<file path="config.mk">
export PLATFORM = asap7
export DESIGN_NAME = ifetch_flat
export DESIGN_NICKNAME = d
export VERILOG_FILES = /design/src/rtl/ifetch_if.sv /design/src/rtl/ifetch.sv /design/src/flat_wrapper.sv
export SDC_FILE = /design/constraint.sdc
export NUM_CORES = 1
export LEC_CHECK = 0
export BUFFER_PORTS_ARGS = -buffer_cell BUFx2_ASAP7_75t_R
export CAP_MARGIN = 20
export CORE_ASPECT_RATIO = 0.5
export CORE_MARGIN = 0.75
export CORE_UTILIZATION = 62
export CORNER = WC
export DETAILED_ROUTE_END_ITERATION = 10
export GPL_TIMING_DRIVEN = 0
export PLACE_DENSITY_LB_ADDON = 0.15
export SLEW_MARGIN = 30
export SYNTH_ARGS = -nofsm -noshare
export SYNTH_HDL_FRONTEND = slang
export SYNTH_SLANG_ARGS = --single-unit
</file>
<file path="constraint.sdc">
# times in ps, capacitances in fF
create_clock -name clk -period 910 [get_ports clk]
set_clock_uncertainty 10 [all_clocks]
set_input_delay 182 -clock clk [delete_from_list [all_inputs] [get_ports clk]]
set_output_delay 182 -clock clk [all_outputs]
set_load 3 [all_outputs]
</file>
<file path="src/rtl/ifetch_if.sv">
// Bundle of the ROM read port, redirect request and decode-side valid/ready
// handshake seen by the instruction fetch stage.
interface ifetch_if #(
  parameter int ADDR_WIDTH = 9,
  parameter int DATA_WIDTH = 32
);
  logic [ADDR_WIDTH-1:0] rom_addr;
  logic [DATA_WIDTH-1:0] rom_dout;
  logic                  redirect_valid;
  logic [ADDR_WIDTH+1:0] redirect_pc;
  logic                  out_valid;
  logic                  out_ready;
  logic [DATA_WIDTH-1:0] out_instr;
  logic [ADDR_WIDTH+1:0] out_pc;

  // master is the fetch stage itself; slave is the ROM/decode/redirect side.
  modport master (
    output rom_addr, out_valid, out_instr, out_pc,
    input  rom_dout, redirect_valid, redirect_pc, out_ready
  );

  modport slave (
    input  rom_addr, out_valid, out_instr, out_pc,
    output rom_dout, redirect_valid, redirect_pc, out_ready
  );
endinterface

</file>
<file path="src/rtl/ifetch.sv">
// Instruction fetch stage: owns the PC, reads a one-cycle synchronous ROM and
// buffers returned words in a 2-entry FIFO presented to decode via valid/ready.
module ifetch #(
  parameter int                    ADDR_WIDTH = 9,
  parameter int                    DATA_WIDTH = 32,
  parameter logic [ADDR_WIDTH+1:0] RESET_PC   = '0
) (
  input  logic     clk,
  input  logic     rst,
  ifetch_if.master bus
);

  localparam logic [ADDR_WIDTH-1:0] RESET_WORD = RESET_PC[ADDR_WIDTH+1:2];

  logic [ADDR_WIDTH-1:0] fetch_pc_q, fetch_pc_d;
  logic                  inflight_q, inflight_d;
  logic [ADDR_WIDTH-1:0] inflight_pc_q, inflight_pc_d;
  logic [1:0]            count_q, count_d;
  logic [DATA_WIDTH-1:0] instr0_q, instr0_d, instr1_q, instr1_d;
  logic [ADDR_WIDTH-1:0] pc0_q, pc0_d, pc1_q, pc1_d;

  logic       pop;
  logic       push;
  logic       issue;
  logic [2:0] occupancy;
  logic [1:0] push_slot;
  logic [1:0] unused_redirect_bits;

  assign unused_redirect_bits = bus.redirect_pc[1:0];

  // Credit rule: only issue if the word returning next cycle is sure to have
  // a free FIFO slot, counting words already buffered or in flight.
  always_comb begin
    pop       = (count_q != 2'd0) && bus.out_ready && !bus.redirect_valid;
    push      = inflight_q && !bus.redirect_valid;
    occupancy = 3'(count_q) + 3'(inflight_q) - 3'(pop);
    issue     = !bus.redirect_valid && (occupancy < 3'd2);
    push_slot = count_q - 2'(pop);

    fetch_pc_d    = fetch_pc_q;
    inflight_d    = inflight_q;
    inflight_pc_d = inflight_pc_q;
    count_d       = count_q;
    instr0_d      = instr0_q;
    instr1_d      = instr1_q;
    pc0_d         = pc0_q;
    pc1_d         = pc1_q;

    if (bus.redirect_valid) begin
      fetch_pc_d = bus.redirect_pc[ADDR_WIDTH+1:2];
      inflight_d = 1'b0;
      count_d    = 2'd0;
    end else begin
      inflight_d = issue;
      if (issue) begin
        inflight_pc_d = fetch_pc_q;
        fetch_pc_d    = fetch_pc_q + ADDR_WIDTH'(1);
      end
      count_d = count_q + 2'(push) - 2'(pop);
      if (pop) begin
        instr0_d = instr1_q;
        pc0_d    = pc1_q;
      end
      // The new word lands after whatever survives this cycle's pop.
      if (push) begin
        if (push_slot == 2'd0) begin
          instr0_d = bus.rom_dout;
          pc0_d    = inflight_pc_q;
        end else begin
          instr1_d = bus.rom_dout;
          pc1_d    = inflight_pc_q;
        end
      end
    end
  end

  always_ff @(posedge clk) begin
    if (rst) begin
      fetch_pc_q    <= RESET_WORD;
      inflight_q    <= 1'b0;
      inflight_pc_q <= '0;
      count_q       <= 2'd0;
      instr0_q      <= '0;
      instr1_q      <= '0;
      pc0_q         <= '0;
      pc1_q         <= '0;
    end else begin
      fetch_pc_q    <= fetch_pc_d;
      inflight_q    <= inflight_d;
      inflight_pc_q <= inflight_pc_d;
      count_q       <= count_d;
      instr0_q      <= instr0_d;
      instr1_q      <= instr1_d;
      pc0_q         <= pc0_d;
      pc1_q         <= pc1_d;
    end
  end

  assign bus.rom_addr  = fetch_pc_q;
  assign bus.out_valid = (count_q != 2'd0);
  assign bus.out_instr = instr0_q;
  assign bus.out_pc    = {pc0_q, 2'b00};

endmodule

</file>
<file path="src/flat_wrapper.sv">
// flat-port wrapper written by rule: the top's interface ports become plain ports
module ifetch_flat 
#(
  parameter int                    ADDR_WIDTH = 9,
  parameter int                    DATA_WIDTH = 32,
  parameter logic [ADDR_WIDTH+1:0] RESET_PC   = '0
)
  (clk, rst, bus_rom_addr, bus_out_valid, bus_out_instr, bus_out_pc, bus_rom_dout, bus_redirect_valid, bus_redirect_pc, bus_out_ready);
  ifetch_if #(.ADDR_WIDTH(ADDR_WIDTH), .DATA_WIDTH(DATA_WIDTH)) bus_i ();
  input  logic clk;
  input  logic rst;
  output wire logic [$bits(bus_i.rom_addr)-1:0] bus_rom_addr;
  output wire logic [$bits(bus_i.out_valid)-1:0] bus_out_valid;
  output wire logic [$bits(bus_i.out_instr)-1:0] bus_out_instr;
  output wire logic [$bits(bus_i.out_pc)-1:0] bus_out_pc;
  input wire logic [$bits(bus_i.rom_dout)-1:0] bus_rom_dout;
  input wire logic [$bits(bus_i.redirect_valid)-1:0] bus_redirect_valid;
  input wire logic [$bits(bus_i.redirect_pc)-1:0] bus_redirect_pc;
  input wire logic [$bits(bus_i.out_ready)-1:0] bus_out_ready;
  assign bus_rom_addr = bus_i.rom_addr;
  assign bus_out_valid = bus_i.out_valid;
  assign bus_out_instr = bus_i.out_instr;
  assign bus_out_pc = bus_i.out_pc;
  assign bus_i.rom_dout = bus_rom_dout;
  assign bus_i.redirect_valid = bus_redirect_valid;
  assign bus_i.redirect_pc = bus_redirect_pc;
  assign bus_i.out_ready = bus_out_ready;
  ifetch #(.ADDR_WIDTH(ADDR_WIDTH), .DATA_WIDTH(DATA_WIDTH), .RESET_PC(RESET_PC)) u_core (.clk(clk), .rst(rst), .bus(bus_i));
endmodule
</file>
After elaboration in Yosys (flattened, before gate mapping):

Cells that the tools add are included.

* output and inout bits: 53
* bits in registers: 103
* input port bits: 47

* add/subtract/negate cells: 6
* bitwise logic cells: 2
* muxes and demuxes: 8
* reduce and logical (&&, ||, !) cells: 11
* order comparisons: 1

Operators with widths (count)
* $mux W32: 3
* $mux W9: 5
* $add A9 B1 Y9 const B: 1
* $logic_and A1 B1 Y1: 4
* $reduce_bool A2 Y1: 2
* $sub A2 B1 Y2: 2
* $add A2 B1 Y3: 1
* $lt A3 B2 Y1 const B: 1
* $reduce_and A3 Y1: 1
* $sub A3 B1 Y3: 1
* $add A2 B1 Y2: 1
* $logic_not A2 Y1: 1
* $not A1 Y1: 2
* $reduce_and A2 Y1: 1
* $reduce_or A2 Y1: 1
* $logic_not A1 Y1: 1

Logic depth before layout (Yosys ltp):

Gate-level depths: netlist (run 1).

* word-level depth: 8
* depth in mapped cells: 8
* mapped depth without buffers: 4

Least setup slack after synthesis (run 1):

No wires, ideal clock.

* kind: in2reg
* from: input port bus_out_ready
* to: register u_core.pc1_q[0]
* stages on the path: 8
* arrival: 455.7 ps
* path buffers: 4
* setup slack: 416.8 ps
* path through: BUFx6f > OA21x2 > OR3x1 > BUFx6f > BUFx4f > NAND2x1 > OA211x2 > BUFx2

* cells in the longest elaborated chain, start to end: 6

Ends and longest elaborated chain
* start, declared: RTL line flat_wrapper.sv:19 `input wire logic [$bits(bus_i.out_ready)-1:0] bus_out_ready;`
* $logic_and A1 B1 Y1 (2 in a row): RTL line ifetch.sv:34 `pop = (count_q != 2'd0) && bus.out_ready && !bus.redirect_valid;`
* $sub A2 B1 Y2: RTL line ifetch.sv:38 `push_slot = count_q - 2'(pop);`
* $logic_not A2 Y1: RTL line ifetch.sv:66 `if (push_slot == 2'd0) begin`
* $not A1 Y1 (no source line)
* $reduce_and A3 Y1 (no source line)
* end signal, assigned: RTL line ifetch.sv:95 `pc1_q <= pc1_d;`
* end, declared: RTL line ifetch.sv:20 `logic [ADDR_WIDTH-1:0] pc0_q, pc0_d, pc1_q, pc1_d;`

No other way between the ends.
A chain may end at the register's enable or synchronous reset.

Final worst setup path (run 1):

* from: register u_core.count_q[0]
* to: output port bus_out_valid

* cells in the longest elaborated chain, start to end: 1

Ends and longest elaborated chain
* start, declared: RTL line ifetch.sv:18 `logic [1:0] count_q, count_d;`
* start signal, assigned: RTL line ifetch.sv:91 `count_q <= count_d;`
* $reduce_bool A2 Y1: RTL line ifetch.sv:100 `assign bus.out_valid = (count_q != 2'd0);`
* end, declared: RTL line flat_wrapper.sv:13 `output wire logic [$bits(bus_i.out_valid)-1:0] bus_out_valid;`

No other way between the ends.

==> results of run 1 <==
[flip-flops by register name (all words and copies together), names as in the netlist]
register              flops
u_core.pc1_q              9
u_core.inflight_q         1
u_core.inflight_pc_q      9
u_core.pc0_q              9
u_core.instr1_q          32
u_core.count_q            2
u_core.bus.out_instr     32
u_core.bus.rom_addr       9
[layout by cell type, fill, tap and decap left out, drive strengths merged, types with 3 or more instances in the layout]
cell type    n
AND3        35
BUF        210
INV         69
AOI21        9
AO221       14
NOR2         5
OR4          3
OA211       55
OA21        40
NAND2       51
AND4        45
AOI211      33
DFFHQN     103
AND2         4
OR3         14
[kinds of logic (layout without fill, tap and decap cells)]
family	Yosys count	after routing	synth area share, %
flip-flops	103	103	39.10
AND/OR/NAND/NOR	163	163	19.68
other	1	2	0.05695
XOR/XNOR	3	3	0.6264
buffers and inverters	170	279	14.73
AO/OA/AOI/OAI	155	155	25.80
[critical path, stage by stage, from the launching register on]
cell,delay [ps]
DFFHQNx1,111
NAND2x1,69
BUFx2,71
BUFx2,48
[synth_stat cells, drive strengths merged]
library cell,instances
OR3,14
OA211,55
OR2,2
TIELO,1
AOI211,33
NAND2,51
XNOR2,2
AND2,4
AND3,35
NOR2,5
AND4,45
AO33,1
NAND3,1
AO221,14
DFFHQN,103
OR5,2
OR4,3
AO21,2
OAI21,1
INV,63
AOI21,9
BUF,107
OA21,40
AND5,1
XOR2,1
[final cells by class]
class	instances	area, µm²	area share (%)
Clock inverter	6	0.5395	0.6212
Multi-Input combinational cell	321	35.41	40.78
Buffer	107	8.544	9.839
Tie cell	2	0.08748	0.1007
Sequential cell	103	30.03	34.59
Timing Repair Buffer	93	6.780	7.807
Inverter	63	2.770	3.190
Clock buffer	10	1.035	1.192
Tap cell	56	1.633	1.880
[power by group through the flow]
stage / combinational [mW] / sequential (mW) / clock, mW
floorplan: 0.0217 / 0.116 / 0
global placement: 0.0298 / 0.116 / 0
detailed placement: 0.0300 / 0.116 / 0
CTS: 0.0301 / 0.112 / 0.0554
global route: 0.0315 / 0.112 / 0.0583
finish: 0.0301 / 0.112 / 0.0557
[through the flow]
stage	setup WS, ps	cells
after floorplan	416.8	596
after global placement	383.8	745
after global routing	307.2	761
final	319.0	761
after CTS	321.6	761
after detailed placement	382.2	745
[routing by layer]
metal	vias up	share of wire (%)	global-route usage, %
M1	2254	-	-
M2	3081	37	27.44
M3	420	48	23.73
M4	75	11	3.678
M5	0	3.5	2.966
M6	0	0	0
M7	-	0	0
[final timing paths]
kind / start / endpoint / slack (ps) / cells after the start
hold reg to reg: u_core.inflight_pc_q[0] / u_core.pc0_q[0] / 94 / 3
setup reg to reg: u_core.count_q[0] / u_core.inflight_pc_q[7] / 485 / 7
setup / recovery: u_core.count_q[0] / bus_out_valid / 319 / 3
hold / removal: u_core.inflight_pc_q[0] / u_core.pc0_q[0] / 94 / 3
==> flow_summary_export.csv, run 1 <==
group,metric,value,unit
outcome,outcome,"finished clean",
route,ant_nets,0,
final_layout,fin_nets,747,
setup_path,path_max_fanout,10,
clock_tree,cts_max_path_buffers,2,
route,first_pass_iters,4,
route,num_vias,5830,
route,drt_wl_total,1563,µm
final_layout,diodes,0,
placement,gp_congestion,0.5566,
final_layout,syn_to_final_growth,13.06,%
sta,drv_slew,0,
clock_tree,cts_max_level,3,
sta,worst_slew_pin_slew,105.7,ps
power_and_ir_drop,internal_power,0.1412,mW
placement,dp.final_hpwl,1140,µm
floorplanning,chipHeight,9.370,µm
floorplanning,core,118.8,µm²
setup_path,critPathKind,"reg -> out",
setup_path,cp_data_required_time,718,ps
sta,max_freq,1.692,GHz
route,drc,0,
clock_tree,cts_hold_buf,0,
sta,post-route-period-util,64.95,%
setup_path,end_kind,"output pin",
hold_path,hold_path_class,"reg -> reg",
global_route,grt_usage,11.93,%
power_and_ir_drop,power.total,0.1973,mW
global_route,grt_max_degree,18,
power_and_ir_drop,leakage,1252,nW
sta,holdWs,94.03,ps
power_and_ir_drop,power_frac_seq,56.5,%
sta,rsz0062_at_grt,"false",
route,wl_m4,176,µm
sta,hold_viol_final,0,
floorplanning,rows,28,
synthesis,synth_top_area_share,39.10,%
synthesis,synth.area.top_cells,"DFFHQNx1 (39%), BUFx2 (8.7%), OA211x2 (8.4%), AOI211x1 (7.5%), AND4x1 (6.0%)",
clock_tree,tritoncts,"built",
power_and_ir_drop,peakVddDrop,934.4,µV
global_route,grt-ovfl-total,0,
synthesis,synth_top_area_cell,"DFFHQNx1",
floorplanning,die_x,17.24,µm
final_layout,stdcell_area,86.84,µm²
route,drt-m2-wl,586,µm
global_route,grt_pass1_vias,5453,
sta,slew_headroom,66.96,%
route,wl_m3,744,µm
floorplanning,dieArea,161.5,µm²
synthesis,syn_area,76.81,µm²
power_and_ir_drop,p_switching,0.05490,mW
power_and_ir_drop,p_sw_share,27.82,%
flow_run,drv_cap,0,
synthesis,synth_cells,595,
clock_tree,cts_setup_buffers,0,
clock_tree,cts-root-buf,"BUFx4",
clock_tree,clock_sinks,103,
synthesis,ys_types,30,
synthesis,syn_avg_cell_area,0.1291,µm²
power_and_ir_drop,power.density,2273,nW/µm²
final_layout,finish.utilization,73.10,%
power_and_ir_drop,p_comb_share,15.3,%
clock_tree,cts_buffers,9,
clock_tree,cts_resized,0,
synthesis,yosysWarningCount,1,
clock_tree,clock_latency,98,ps
route,drt_iter0_markers,118,
setup_path,critPathLaunchType,"flip-flop",
final_layout,drive_gt1_share,45.82,%
synthesis,ys_ff_latch,103,
setup_path,arrival,399,ps
route,wire_per_inst,2.054,µm
floorplanning,ios,100,
final_layout,nFillCells,647,
placement,placed_area,85.26,µm²
sta,fin_crit,591.0,ps
global_route,grt_pass1_wl,2498,µm
sta,finalSetupViolCount,0,
synthesis,yosysSeqAreaShare,39.10,%
power_and_ir_drop,p_clk_share,28.2,%
sta,setup_tns,0,ps
floorplanning,start_util,64.65,%
placement,io_buffers,93,
route,viasPerCell,7.661,
clock_tree,clk_pin_slew,48,ps
No activity file was read; power rests on OpenSTA's default activity.
==> inputs of run 2 (changes only) <==
Settings changed: ABC_AREA from default to 1, CORE_UTILIZATION 62 to 52.
Clock period 910 ps to 530 ps, I/O delays scaled along.
==> flow_summary_export.csv, run 2 <==
group,metric,value,unit
synthesis,syn_area,76.88,µm²
clock_tree,cts_buffers,9,
route,ant_nets,0,
clock_tree,tritoncts,"built",
setup_path,end_kind,"output pin",
setup_path,critPathLaunchType,"flip-flop",
synthesis,synth_ff_type,"DFFHQNx1",
route,num_vias,5285,
sta,post-route-period-util,96.67,%
hold_path,hold_path.startpoint,"bus_redirect_pc[5]",
synthesis,synth-xor-area-share,1.252,%
final_layout,drive_gt1_share,30.10,%
sta,hold_viol_final,0,
setup_path,path_max_fanout,10,
floorplanning,ios,100,
setup_path,critPathKind,"reg -> out",
final_layout,final_cell_mix,"BUFx2 (119), DFFHQNx1 (103), NOR2x1 (92)",
placement,dp.final_hpwl,1037,µm
placement,placed_area,85.51,µm²
route,viasPerCell,6.837,
final_layout,fin_nets,754,
clock_tree,cts-root-buf,"BUFx4",
setup_path,cp_data_required_time,414,ps
route,drt_wl_total,1392,µm
sta,max_freq,1.952,GHz
final_layout,syn_to_final_growth,13.56,%
clock_tree,cts_hold_buf,0,
synthesis,yosysSeqAreaShare,39.07,%
clock_tree,cts_max_path_buffers,2,
synthesis,syn_avg_cell_area,0.1277,µm²
sta,worst_slew_pin_slew,135.8,ps
setup_path,r2r_start,"u_core.count_q[0]",
flow_run,drv_cap,0,
synthesis,ys_ff_latch,103,
sta,drv_slew,0,
final_layout,layout_commonest_cell,"BUFx2",
synthesis,yosysWarningCount,1,
power_and_ir_drop,peakVddDrop,1505,µV
clock_tree,cts_resized,0,
floorplanning,core,143.7,µm²
synthesis,synth_compound_area_share,26.44,%
sta,setup_tns,0,ps
hold_path,hold_path_class,"in -> reg",
synthesis,synth.most_common_cell,"DFFHQNx1",
synthesis,synthAdderAreaFrac,0,%
route,drc,0,
clock_tree,cts_max_level,3,
sta,fin_crit,512.4,ps
route,wire_per_inst,1.801,µm
floorplanning,rows,31,
setup_path,arrival,396,ps
sta,finalSetupViolCount,0,
synthesis,async_flop_share,0,%
synthesis,synth_cells,602,
final_layout,nFillCells,805,
synthesis,yosys.area_share.simple,23.76,%
sta,rsz0062_at_grt,"false",
final_layout,finish.utilization,60.74,%
final_layout,seq_area,30.03,µm²
synthesis,synth_top_area_share,39.07,%
floorplanning,dieArea,188.8,µm²
setup_path,cp-startpoint,"u_core.count_q[1]",
global_route,grt_pass1_vias,5167,
clock_tree,cts_setup_buffers,0,
outcome,outcome,"finished clean",
route,first_pass_iters,2,
synthesis,synth_comb_area_leader,"compound AO/OA/AOI/OAI gates",
global_route,grt_usage,9.396,%
global_route,grt_pass1_wl,2293,µm
final_layout,diodes,0,
clock_tree,clock_latency,98,ps
final_layout,multiInputGateArea,39.56,µm²
global_route,grt-ovfl-total,0,
final_layout,stdcell_area,87.31,µm²
floorplanning,start_util,53.49,%
floorplanning,die_x,18.70,µm
synthesis,synth_common_cells,"DFFHQNx1 (103), NOR2x1 (92), AO21x1 (74)",
global_route,grt_max_degree,17,
floorplanning,chipHeight,10.10,µm
route,drt_iter0_markers,98,
synthesis,synth_top_area_cell,"DFFHQNx1",
placement,gp_congestion,0.5306,
sta,slew_headroom,57.57,%
clock_tree,clk_pin_slew,46,ps
synthesis,synth.area.top_cells,"DFFHQNx1 (39%), NOR2x1 (10%), AO21x1 (8.4%), AOI211x1 (7.3%), AOI21x1 (7.3%)",
clock_tree,clock_sinks,103,
power_and_ir_drop,power.density,4023,nW/µm²
power_and_ir_drop,leakage,1140,nW
synthesis,ys_types,29,
placement,io_buffers,93,
[run 2: changes by cell type after synthesis, moves of 30 or more]
cell	change
AND2x2	+33
OA211x2	-55
NOR2x1	+87
AOI21x1	+39
BUFx2	-66
AO21x1	+73
OA21x2	-30
AND4x1	-44
[run 2: logic make-up (layout without fill, tap and decap cells)]
family                    after synthesis  after routing
other                                   1              2
and+or+nand+nor                       202            202
buffers and inverters                 113            221
AOI/OAI and AO/OA                     177            177
DFF                                   103            103
xor gates and xnor gates                6              6
[run 2: final timing paths]
path	end	slack, ps	cells after the start
hold / removal	u_core.bus.rom_addr[3]	23	3
setup reg to reg	u_core.instr1_q[2]	104	8
hold reg to reg	u_core.bus.out_instr[18]	74	1
setup / recovery	bus_out_valid	18	3
[run 2: worst max-delay path, cell delays in order (launching register included)]
cell and delay, ps:
DFFHQNx1 111, NAND2x1 69, BUFx2 69, BUFx2 48
[run 2: metrics by stage]
step	hold slack [ps]	power, mW	instances	worst slack, ps
6_report	23.25	0.3512	773	17.64
5_1_grt	18.23	0.3605	773	0.3395
4_1_cts	21.39	0.3523	773	15.23
3_5_place_dp	74.40	0.2539	758	71.01
3_3_place_gp	74.81	0.2536	758	70.45
2_1_floorplan	72.08	0.2381	603	130.4
[run 2: routing by layer]
metal	up-vias	part of all wire [%]	track usage (%)	wire length [µm]
M7	-	0	0	0
M1	2156	-	-	-
M2	2805	42	21.63	587
M4	68	8.1	3.187	113
M3	256	46	18.48	641
M5	0	3.6	2.434	50
M6	0	0	0	0
[run 2: report_power, final]
group          internal, mW  total (mW)  switching (mW)
sequential            0.188       0.193         0.00528
combinational        0.0214      0.0524          0.0302
clock                0.0445       0.105          0.0609
total                 0.254       0.351          0.0964
[run 2: area by class of cell]
cell class                 instances  share of cell area (%)
multi-input combinational        385                   45.31
tie                                2                  0.1002
clock inverter                     4                  0.3674
buffer                            43                   4.676
clock buffer                      11                   1.687
tap                               62                   2.071
sequential                       103                   34.40
timing repair buffer              93                   7.766
inverter                          70                   3.624
==> inputs of run 3 (changes only) <==
Settings changed: CORE_MARGIN 0.75 to default, HOLD_SLACK_MARGIN from default to 3.0.
==> flow_summary_export.csv, run 3 (synthesis results as in run 2) <==
group,metric,value,unit
setup_path,critical_path.most_common_cell,"BUFx2",
route,drt_wl_total,1460,µm
floorplanning,rows,31,
floorplanning,chipHeight,10.60,µm
clock_tree,cts_hold_buf,0,
sta,drv_slew,0,
clock_tree,tritoncts,"built",
power_and_ir_drop,power.density,4207,nW/µm²
setup_path,arrival,383,ps
setup_path,r2r_slack,92,ps
setup_path,cp_slowest_stage_delay,119,ps
floorplanning,ios,100,
power_and_ir_drop,peakVddDrop,1557,µV
sta,finalSetupViolCount,0,
final_layout,final_cell_mix,"BUFx2 (120), DFFHQNx1 (103), NOR2x1 (92)",
final_layout,drive_gt1_share,30.34,%
setup_path,reg2reg_to,"u_core.instr1_q[3]",
route,num_vias,5242,
final_layout,syn_to_final_growth,14.57,%
setup_path,crit_path_cell_trace,"NAND2x2 > BUFx2 > BUFx2",
setup_path,r2r_cells,8,
sta,worst_slew_pin_slew,138.5,ps
setup_path,cp_data_required_time,414,ps
final_layout,diodes,0,
clock_tree,cts_max_path_buffers,2,
sta,hold_viol_final,0,
placement,dp.final_hpwl,1090,µm
setup_path,end_kind,"output pin",
sta,max_freq,2.003,GHz
clock_tree,clock_latency,98,ps
placement,io_buffers,93,
sta,slew_headroom,56.73,%
global_route,grt_pass1_vias,5183,
setup_path,cp_slowest_cell,"DFFHQNx1",
clock_tree,clock_sinks,103,
hold_path,hold_path_depth,3,
floorplanning,start_util,53.66,%
hold_path,hold_path_class,"in -> reg",
route,drc,0,
setup_path,critPathLaunchType,"flip-flop",
placement,gp_congestion,0.5446,
clock_tree,clk_pin_slew,48,ps
global_route,grt_pass1_wl,2360,µm
setup_path,r2r_start,"u_core.count_q[0]",
clock_tree,cts_buffers,9,
route,first_pass_iters,4,
setup_path,critPathKind,"reg -> out",
global_route,grt_usage,8.987,%
sta,fin_crit,499.2,ps
global_route,grt_max_degree,18,
final_layout,fin_nets,754,
route,ant_nets,0,
route,viasPerCell,6.773,
floorplanning,core,143.3,µm²
hold_path,hold_path.startpoint,"bus_redirect_pc[6]",
setup_path,critPathBufInv,2,
sta,rsz0062_at_grt,"false",
hold_path,whs_endpoint,"u_core.bus.rom_addr[4]",
final_layout,finish.utilization,61.47,%
floorplanning,dieArea,203.4,µm²
route,drt_iter0_markers,144,
floorplanning,die_x,19.20,µm
clock_tree,cts-root-buf,"BUFx4",
outcome,outcome,"finished clean",
flow_run,drv_cap,0,
final_layout,layout_commonest_cell,"BUFx2",
setup_path,critical-path-top-delay-family,"flip-flops",
sta,post-route-period-util,94.18,%
route,wire_per_inst,1.886,µm
setup_path,path_max_fanout,10,
global_route,grt-ovfl-total,0,
clock_tree,cts_max_level,3,
sta,setup_tns,0,ps
power_and_ir_drop,leakage,1153,nW
clock_tree,cts_setup_buffers,0,
## run 3: cell types whose count changed in the layout (fill, tap and decap cells not counted)
cell	before	now
CKINVDCx5p33	0	1
NAND2x1	27	26
NAND2x2	3	4
BUFx24	1	2
BUFx2	119	120
INVx5	1	2
INVx3	4	1
## run 3: where the power goes
group / total [mW] / switching [mW] / internal, mW / leakage (nW)
clock network: 0.125 / 0.0637 / 0.0609 / 42.9
logic: 0.0525 / 0.0302 / 0.0214 / 842
registers: 0.193 / 0.00528 / 0.188 / 269
total: 0.371 / 0.0992 / 0.270 / 1150
## run 3: layout make-up
cell class	count	area, µm²
fill	825	55.20
multi-input combinational	385	39.61
sequential	103	30.03
timing repair buffer	93	6.780
buffer	43	4.082
inverter	70	3.164
clock buffer	13	1.983
tap	62	1.808
clock inverter	3	0.5249
tie	2	0.08748
## run 3: what timing repair did
item                       4_1_cts  5_1_grt
hold endpoints to repair         0        0
gates resized for setup          0        1
setup endpoints to repair        0        1
## run 3: worst max-delay path by stage
stage	start	endpoint	slack, ps	cells after the start
global placement	bus_out_ready	u_core.instr1_q[3]	71	9
detailed placement	bus_out_ready	u_core.instr1_q[27]	71	9
CTS	u_core.count_q[1]	bus_out_valid	11	3
floorplan	bus_out_ready	u_core.instr1_q[0]	130	8
global route	u_core.count_q[1]	bus_out_valid	18	3
finish	u_core.count_q[1]	bus_out_valid	31	3
## run 3: tightest hold or removal path, cell delays in order
cell,delay (ps)
BUFx2,24
AOI22x1,14
AOI21x1,13
## run 3: metal layers
layer	routed length [µm]	global-route usage, %	up-vias
M2	616	20.36	2783
M6	0	0	0
M3	668	17.63	233
M1	-	-	2157
M7	0	0	-
M5	63	2.934	0
M4	111	2.915	69
## run 3: through the flow
stage	power, mW	cells	setup slack, ps	cell area, µm²	hold WS, ps
5_1_grt	0.3804	774	17.63	88.08	17.77
2_1_floorplan	0.2381	603	130.4	76.92	72.08
3_5_place_dp	0.2540	758	70.60	85.51	74.31
6_report	0.3705	774	30.82	88.08	22.72
3_3_place_gp	0.2537	758	71.46	85.51	74.89
4_1_cts	0.3722	774	11.45	88.02	20.73
